**config.mk**
```make
export PLATFORM = ihp-sg13g2
export DESIGN_NAME = alu_cmd_issuer_flat
export DESIGN_NICKNAME = d
export VERILOG_FILES = /design/src/rtl/alu_pkg.sv /design/src/rtl/alu_cmd_issuer_if.sv /design/src/rtl/alu_cmd_issuer.sv /design/src/flat_wrapper.sv
export SDC_FILE = /design/constraint.sdc
export NUM_CORES = 1
export LEC_CHECK = 0
export CORE_MARGIN = 20
export CORE_UTILIZATION = 60
export DETAILED_ROUTE_END_ITERATION = 16
export DONT_BUFFER_PORTS = 1
export GPL_TIMING_DRIVEN = 0
export PLACE_DENSITY_LB_ADDON = 0.3
export SLEW_MARGIN = 25
export SYNTH_ARGS = -nofsm -noshare
export SYNTH_HDL_FRONTEND = slang
export SYNTH_SLANG_ARGS = --single-unit
```
**constraint.sdc**
```tcl
create_clock -name clk -period 1.1 [get_ports clk]
set_input_delay 0.055 -clock clk [delete_from_list [all_inputs] [get_ports clk]]
set_output_delay 0.055 -clock clk [all_outputs]
set_load 0.1 [all_outputs]
```
**src/rtl/alu_pkg.sv**
```systemverilog
// Shared definitions for the ALU command issuer:
// function codes, widths, flag bit positions and FSM states.
package alu_pkg;

    localparam int ALU_W  = 6;
    localparam int FXN_W  = 3;
    localparam int FLAG_W = 3;

    localparam logic [FXN_W-1:0] FXN_A    = 3'b000;
    localparam logic [FXN_W-1:0] FXN_B    = 3'b001;
    localparam logic [FXN_W-1:0] FXN_NEGA = 3'b010;
    localparam logic [FXN_W-1:0] FXN_NEGB = 3'b011;
    localparam logic [FXN_W-1:0] FXN_AGEB = 3'b100;
    localparam logic [FXN_W-1:0] FXN_XOR  = 3'b101;
    localparam logic [FXN_W-1:0] FXN_ADD  = 3'b110;
    localparam logic [FXN_W-1:0] FXN_SUB  = 3'b111;

    localparam int FLG_CARRY  = 0;
    localparam int FLG_OVER   = 1;
    localparam int FLG_AGTEQB = 2;

    typedef enum logic [1:0] {
        ST_IDLE  = 2'd0,
        ST_DRIVE = 2'd1,
        ST_RESP  = 2'd2
    } state_e;

endpackage

```
**src/rtl/alu_cmd_issuer_if.sv**
```systemverilog
// Request, ALU-side and response signals of the command issuer.
// master = the issuer itself, slave = command logic plus ALU.
interface alu_cmd_issuer_if
    import alu_pkg::*;
#(
    parameter int WIDTH = ALU_W,
    parameter int CNT_W = 8
);

    logic             req_valid;
    logic             req_ready;
    logic [WIDTH-1:0] req_a;
    logic [WIDTH-1:0] req_b;
    logic [FXN_W-1:0] req_fxn;

    logic [WIDTH-1:0] alu_x;
    logic [WIDTH-1:0] alu_y;
    logic [FXN_W-1:0] alu_fxn;
    logic [WIDTH-1:0] alu_out;
    logic             alu_carry;
    logic             alu_over;
    logic             alu_agteqb;

    logic              rsp_valid;
    logic              rsp_ready;
    logic [WIDTH-1:0]  rsp_data;
    logic [FLAG_W-1:0] rsp_flags;

    logic             busy;
    logic [CNT_W-1:0] op_count;
    logic             clr_sticky;
    logic [1:0]       sticky_flags;

    modport master (
        input  req_valid, req_a, req_b, req_fxn,
        input  alu_out, alu_carry, alu_over, alu_agteqb,
        input  rsp_ready, clr_sticky,
        output req_ready, alu_x, alu_y, alu_fxn,
        output rsp_valid, rsp_data, rsp_flags,
        output busy, op_count, sticky_flags
    );

    modport slave (
        output req_valid, req_a, req_b, req_fxn,
        output alu_out, alu_carry, alu_over, alu_agteqb,
        output rsp_ready, clr_sticky,
        input  req_ready, alu_x, alu_y, alu_fxn,
        input  rsp_valid, rsp_data, rsp_flags,
        input  busy, op_count, sticky_flags
    );

endinterface

```
**src/rtl/alu_cmd_issuer.sv**
```systemverilog
// Drives one request at a time into the combinational ALU and returns the result.
// Define ALU_STICKY_FLAGS_EN to enable the sticky {over, carry} flags.
module alu_cmd_issuer
    import alu_pkg::*;
#(
    parameter int WIDTH         = ALU_W,
    parameter int SETTLE_CYCLES = 1,
    parameter int CNT_W         = 8
) (
    input logic              clk,
    input logic              rst,
    alu_cmd_issuer_if.master bus
);

    localparam logic [3:0] SETTLE_INIT = 4'(SETTLE_CYCLES - 1);

    state_e            state_q, state_d;
    logic [3:0]        cnt_q, cnt_d;
    logic [WIDTH-1:0]  alu_x_q, alu_x_d;
    logic [WIDTH-1:0]  alu_y_q, alu_y_d;
    logic [FXN_W-1:0]  alu_fxn_q, alu_fxn_d;
    logic [WIDTH-1:0]  rsp_data_q, rsp_data_d;
    logic [FLAG_W-1:0] rsp_flags_q, rsp_flags_d;
    logic [CNT_W-1:0]  op_count_q, op_count_d;
    logic              capture;

    always_comb begin
        state_d     = state_q;
        cnt_d       = cnt_q;
        alu_x_d     = alu_x_q;
        alu_y_d     = alu_y_q;
        alu_fxn_d   = alu_fxn_q;
        rsp_data_d  = rsp_data_q;
        rsp_flags_d = rsp_flags_q;
        op_count_d  = op_count_q;
        capture     = 1'b0;
        unique case (state_q)
            ST_IDLE: begin
                if (bus.req_valid) begin
                    alu_x_d   = bus.req_a;
                    alu_y_d   = bus.req_b;
                    alu_fxn_d = bus.req_fxn;
                    cnt_d     = SETTLE_INIT;
                    state_d   = ST_DRIVE;
                end
            end
            ST_DRIVE: begin
                if (cnt_q == 4'd0) begin
                    capture                 = 1'b1;
                    rsp_data_d              = bus.alu_out;
                    rsp_flags_d[FLG_CARRY]  = bus.alu_carry;
                    rsp_flags_d[FLG_OVER]   = bus.alu_over;
                    rsp_flags_d[FLG_AGTEQB] = bus.alu_agteqb;
                    op_count_d              = op_count_q + 1'b1;
                    state_d                 = ST_RESP;
                end else begin
                    cnt_d = cnt_q - 4'd1;
                end
            end
            ST_RESP: begin
                if (bus.rsp_ready) begin
                    state_d = ST_IDLE;
                end
            end
            default: state_d = ST_IDLE;
        endcase
    end

    always_ff @(posedge clk or posedge rst) begin
        if (rst) begin
            state_q     <= ST_IDLE;
            cnt_q       <= '0;
            alu_x_q     <= '0;
            alu_y_q     <= '0;
            alu_fxn_q   <= '0;
            rsp_data_q  <= '0;
            rsp_flags_q <= '0;
            op_count_q  <= '0;
        end else begin
            state_q     <= state_d;
            cnt_q       <= cnt_d;
            alu_x_q     <= alu_x_d;
            alu_y_q     <= alu_y_d;
            alu_fxn_q   <= alu_fxn_d;
            rsp_data_q  <= rsp_data_d;
            rsp_flags_q <= rsp_flags_d;
            op_count_q  <= op_count_d;
        end
    end

    assign bus.req_ready = (state_q == ST_IDLE);
    assign bus.rsp_valid = (state_q == ST_RESP);
    assign bus.busy      = (state_q != ST_IDLE);
    assign bus.alu_x     = alu_x_q;
    assign bus.alu_y     = alu_y_q;
    assign bus.alu_fxn   = alu_fxn_q;
    assign bus.rsp_data  = rsp_data_q;
    assign bus.rsp_flags = rsp_flags_q;
    assign bus.op_count  = op_count_q;

`ifdef ALU_STICKY_FLAGS_EN
    logic [1:0] sticky_q, sticky_d;

    // clear wins over a set landing in the same cycle
    always_comb begin
        sticky_d = sticky_q;
        if (capture) begin
            sticky_d = sticky_q | {bus.alu_over, bus.alu_carry};
        end
        if (bus.clr_sticky) begin
            sticky_d = 2'b00;
        end
    end

    always_ff @(posedge clk or posedge rst) begin
        if (rst) begin
            sticky_q <= 2'b00;
        end else begin
            sticky_q <= sticky_d;
        end
    end

    assign bus.sticky_flags = sticky_q;
`else
    logic unused_sticky;
    assign unused_sticky    = bus.clr_sticky | capture;
    assign bus.sticky_flags = 2'b00;
`endif

endmodule

```
**src/flat_wrapper.sv**
```systemverilog
// flat-port wrapper written by rule: the top's interface ports become plain ports
module alu_cmd_issuer_flat import alu_pkg::*;
#(
    parameter int WIDTH         = ALU_W,
    parameter int SETTLE_CYCLES = 1,
    parameter int CNT_W         = 8
)
  (clk, rst, bus_req_valid, bus_req_a, bus_req_b, bus_req_fxn, bus_alu_out, bus_alu_carry, bus_alu_over, bus_alu_agteqb, bus_rsp_ready, bus_clr_sticky, bus_req_ready, bus_alu_x, bus_alu_y, bus_alu_fxn, bus_rsp_valid, bus_rsp_data, bus_rsp_flags, bus_busy, bus_op_count, bus_sticky_flags);
  alu_cmd_issuer_if #(.WIDTH(WIDTH), .CNT_W(CNT_W)) bus_i ();
  input logic clk;
  input logic rst;
  input wire logic [$bits(bus_i.req_valid)-1:0] bus_req_valid;
  input wire logic [$bits(bus_i.req_a)-1:0] bus_req_a;
  input wire logic [$bits(bus_i.req_b)-1:0] bus_req_b;
  input wire logic [$bits(bus_i.req_fxn)-1:0] bus_req_fxn;
  input wire logic [$bits(bus_i.alu_out)-1:0] bus_alu_out;
  input wire logic [$bits(bus_i.alu_carry)-1:0] bus_alu_carry;
  input wire logic [$bits(bus_i.alu_over)-1:0] bus_alu_over;
  input wire logic [$bits(bus_i.alu_agteqb)-1:0] bus_alu_agteqb;
  input wire logic [$bits(bus_i.rsp_ready)-1:0] bus_rsp_ready;
  input wire logic [$bits(bus_i.clr_sticky)-1:0] bus_clr_sticky;
  output wire logic [$bits(bus_i.req_ready)-1:0] bus_req_ready;
  output wire logic [$bits(bus_i.alu_x)-1:0] bus_alu_x;
  output wire logic [$bits(bus_i.alu_y)-1:0] bus_alu_y;
  output wire logic [$bits(bus_i.alu_fxn)-1:0] bus_alu_fxn;
  output wire logic [$bits(bus_i.rsp_valid)-1:0] bus_rsp_valid;
  output wire logic [$bits(bus_i.rsp_data)-1:0] bus_rsp_data;
  output wire logic [$bits(bus_i.rsp_flags)-1:0] bus_rsp_flags;
  output wire logic [$bits(bus_i.busy)-1:0] bus_busy;
  output wire logic [$bits(bus_i.op_count)-1:0] bus_op_count;
  output wire logic [$bits(bus_i.sticky_flags)-1:0] bus_sticky_flags;
  assign bus_i.req_valid = bus_req_valid;
  assign bus_i.req_a = bus_req_a;
  assign bus_i.req_b = bus_req_b;
  assign bus_i.req_fxn = bus_req_fxn;
  assign bus_i.alu_out = bus_alu_out;
  assign bus_i.alu_carry = bus_alu_carry;
  assign bus_i.alu_over = bus_alu_over;
  assign bus_i.alu_agteqb = bus_alu_agteqb;
  assign bus_i.rsp_ready = bus_rsp_ready;
  assign bus_i.clr_sticky = bus_clr_sticky;
  assign bus_req_ready = bus_i.req_ready;
  assign bus_alu_x = bus_i.alu_x;
  assign bus_alu_y = bus_i.alu_y;
  assign bus_alu_fxn = bus_i.alu_fxn;
  assign bus_rsp_valid = bus_i.rsp_valid;
  assign bus_rsp_data = bus_i.rsp_data;
  assign bus_rsp_flags = bus_i.rsp_flags;
  assign bus_busy = bus_i.busy;
  assign bus_op_count = bus_i.op_count;
  assign bus_sticky_flags = bus_i.sticky_flags;
  alu_cmd_issuer #(.WIDTH(WIDTH), .SETTLE_CYCLES(SETTLE_CYCLES), .CNT_W(CNT_W)) u_core (.clk(clk), .rst(rst), .bus(bus_i));
endmodule
```
==> impl_metrics.ini <==
[status]
status = complete, but fails checks
violations = negative setup slack

[clocking]
cts_htree_levels = 3
cts_buffer_depth = 2
clk_latency_ps = 230
clk_pin_slew_ps = 60
cts_tree = done
root_buffer = buf_2
numCtsBuffers = 9
numClockSinks = 38

[flow_run]
drv_cap = 0

[global_route]
busiest_layer = Metal2
antenna_found_initial = 0
track_usage = 0.0681
grt_overflow_total = 0
grt_pass1_vias = 1084
grtUsagemetal2 = 0.192
grt_use_metal3 = 0.0934
grt_pass1_wl_mm = 8.54
gr-usage-metal4 = 0
grt_max_degree = 9

[timing]
maxSlewViolCount = 0
relSlewSlack = 0.810
skew_ps = 6.04
hold_viol = 0
worst_slack_ps = -86.4
drv_fanout = 0
grt_setup_unrepaired = true
min_period_over_period = 1.08
period_needed_ps = 1190
finalSetupTns_ps = -954
setup_viol = 19
tightest_slew_ps = 476
fmax_mhz = 843

[synthesis]
synth_top_area_share = 0.647
ys_ff_latch = 38
netlist_area_um2 = 2880
synthTopCellsByArea = dfrbpq_1 (65%), mux2_1 (15%), nor3_2 (2.3%)
synth_top_area_cell = dfrbpq_1
syn-mean-instance-area_um2 = 24.4
synth_cells = 118
seq_area_frac_synth = 0.647
synth_cell_types = 25
synth_warnings = 1

[setup_path]
crit_chain = or2_2, inv_8, nand2_2, buf_8, buf_16, buf_1, mux2_1
critPathBufInv = 4
r2r_start = u_core.state_q[0]
critical_path_class = reg2reg
arrival_ps = 1300
critPathLaunchType = flop
critPathMaxFanout = 3
crit_slowest_cell = or2_2
rr_endpoint = u_core.bus.alu_fxn[0]
path_delay_family = simple AND/OR/NAND/NOR gates
rrSetupSlack_ps = -90
cp.required_ps = 1220
end_kind = flop
critPathMaxStageDelay_ps = 300
rr_worst_depth = 7

[final_layout]
multi_input_area_um2 = 898
diodes = 0
drive_above_1_share = 0.184
regArea_um2 = 1870
nets = 204
nFillCells = 136
area_growth_pct = 27.7
final_util = 0.833

[placement]
gp_congestion = 0.548
portBuffers = 0
dp_hpwl_mm = 3.93

[floorplan]
die-area_um2 = 11900
ios = 66
rows = 17
taps = 0
die_height_um = 109
die_x_um = 109
core-area_um2 = 4410
start_util = 0.653

[routing]
drt-wirelength-per-cell_um = 31.6
drtIter0Drc = 58
firstDrtPassIters = 4
vias_per_cell = 5.85
wl_mm = 5.66
drc = 0
ant_nets = 0
vias = 1048

[power]
power_leakage_nw = 81.3
power.density_nw_per_um2 = 1790
power_w = 0.00656
max-vdd-ir-drop_uv = 12100

[hold_path]
hold_class = in2async
## metal layers
metal,part of all wire,routed length [um]
Metal5,0,0
Metal4,0.013,73
Metal3,0.41,2320
Metal2,0.58,3270
## synth_stat cells, drive strengths merged
cell     n
nand2b   1
nor3     4
xor2     4
xnor2    4
buf      6
nor2b    2
tielo    1
dfrbpq  38
nand3    4
a21oi    1
nand2    7
inv      6
o21ai    4
and3     1
nand4    2
nor2     6
or2      3
mux2    24
## per-stage QoR
stage	instances	setup WS, ps	hold slack [ps]	instance area [um^2]
2_1_floorplan	119	4.20	183	2920
3_3_place_gp	119	-52.5	187	2920
3_5_place_dp	128	-544	187	2980
4_1_cts	176	-89.5	48.7	3650
5_1_grt	179	-119	41.0	3680
6_report	179	-86.4	55.5	3680
## registers in the layout, summed over array words and instances, names as in the netlist
| register | count |
|---|---|
| u_core.bus.op_count | 8 |
| u_core.bus.alu_y | 6 |
| u_core.cnt_q | 4 |
| u_core.bus.rsp_flags | 3 |
| u_core.state_q | 2 |
| u_core.bus.alu_fxn | 3 |
| u_core.bus.rsp_data | 6 |
| u_core.bus.alu_x | 6 |
## placed cells by master, fill, tap and decap left out, types with 2 or more instances in the layout
cell type	count
buf_1	22
buf_16	2
buf_2	10
buf_4	3
dfrbpq_1	31
dfrbpq_2	7
dlygate4sd3_1	26
inv_1	7
mux2_1	24
nand2_1	6
nand3_1	4
nand4_1	2
nor2_1	4
nor2_2	2
nor3_2	4
o21ai_1	4
or2_1	2
tielo	2
xnor2_1	4
xor2_1	4
## report_power, final
part / internal (W) / total, W / switching, W
clock: 0.000207 / 0.000503 / 0.000296
combinational: 0.000690 / 0.00131 / 0.000625
sequential: 0.00266 / 0.00474 / 0.00208
total: 0.00356 / 0.00656 / 0.00300
## worst register-to-register path: stages, from the launching register on
cell and delay, ps:
dfrbpq_2 200, or2_2 300, inv_8 120, nand2_2 90, buf_8 100, buf_16 70, buf_1 80, mux2_1 130
## worst max path at each step
stage	startpoint	end	slack [ps]	cells past startpoint
finish	u_core.state_q[0]	u_core.bus.alu_fxn[0]	-90	7
global route	u_core.state_q[0]	u_core.bus.alu_fxn[0]	-120	7
CTS	u_core.state_q[1]	u_core.bus.alu_y[5]	-90	7
detailed placement	u_core.state_q[0]	u_core.cnt_q[2]	-540	9
global placement	u_core.bus.op_count[0]	u_core.bus.op_count[7]	-50	4
floorplan	u_core.state_q[0]	u_core.bus.alu_fxn[0]	4	6
## final cells by class
cell class | instances | area share
sequential | 38 | 0.510
multi-input combinational | 67 | 0.244
timing repair buffer | 46 | 0.172
clock buffer | 13 | 0.0301
buffer | 5 | 0.0242
inverter | 6 | 0.0123
tie | 2 | 0.00395
clock inverter | 2 | 0.00296
## logic make-up after synthesis
family / synth area share
compound gates: 0.0158
other cells: 0.00252
mux: 0.151
simple gates: 0.103
xor+xnor: 0.0403
flops: 0.647
buf+inv: 0.0403
## repair_timing
action                     4_1_cts  5_1_grt
hold buffers                    26        0
setup buffers                    8        5
pin swaps                        4        4
hold endpoints to repair        27        0
gates resized for setup         12        0
setup endpoints to repair       30       31
Power figures use the tool's default switching activity.
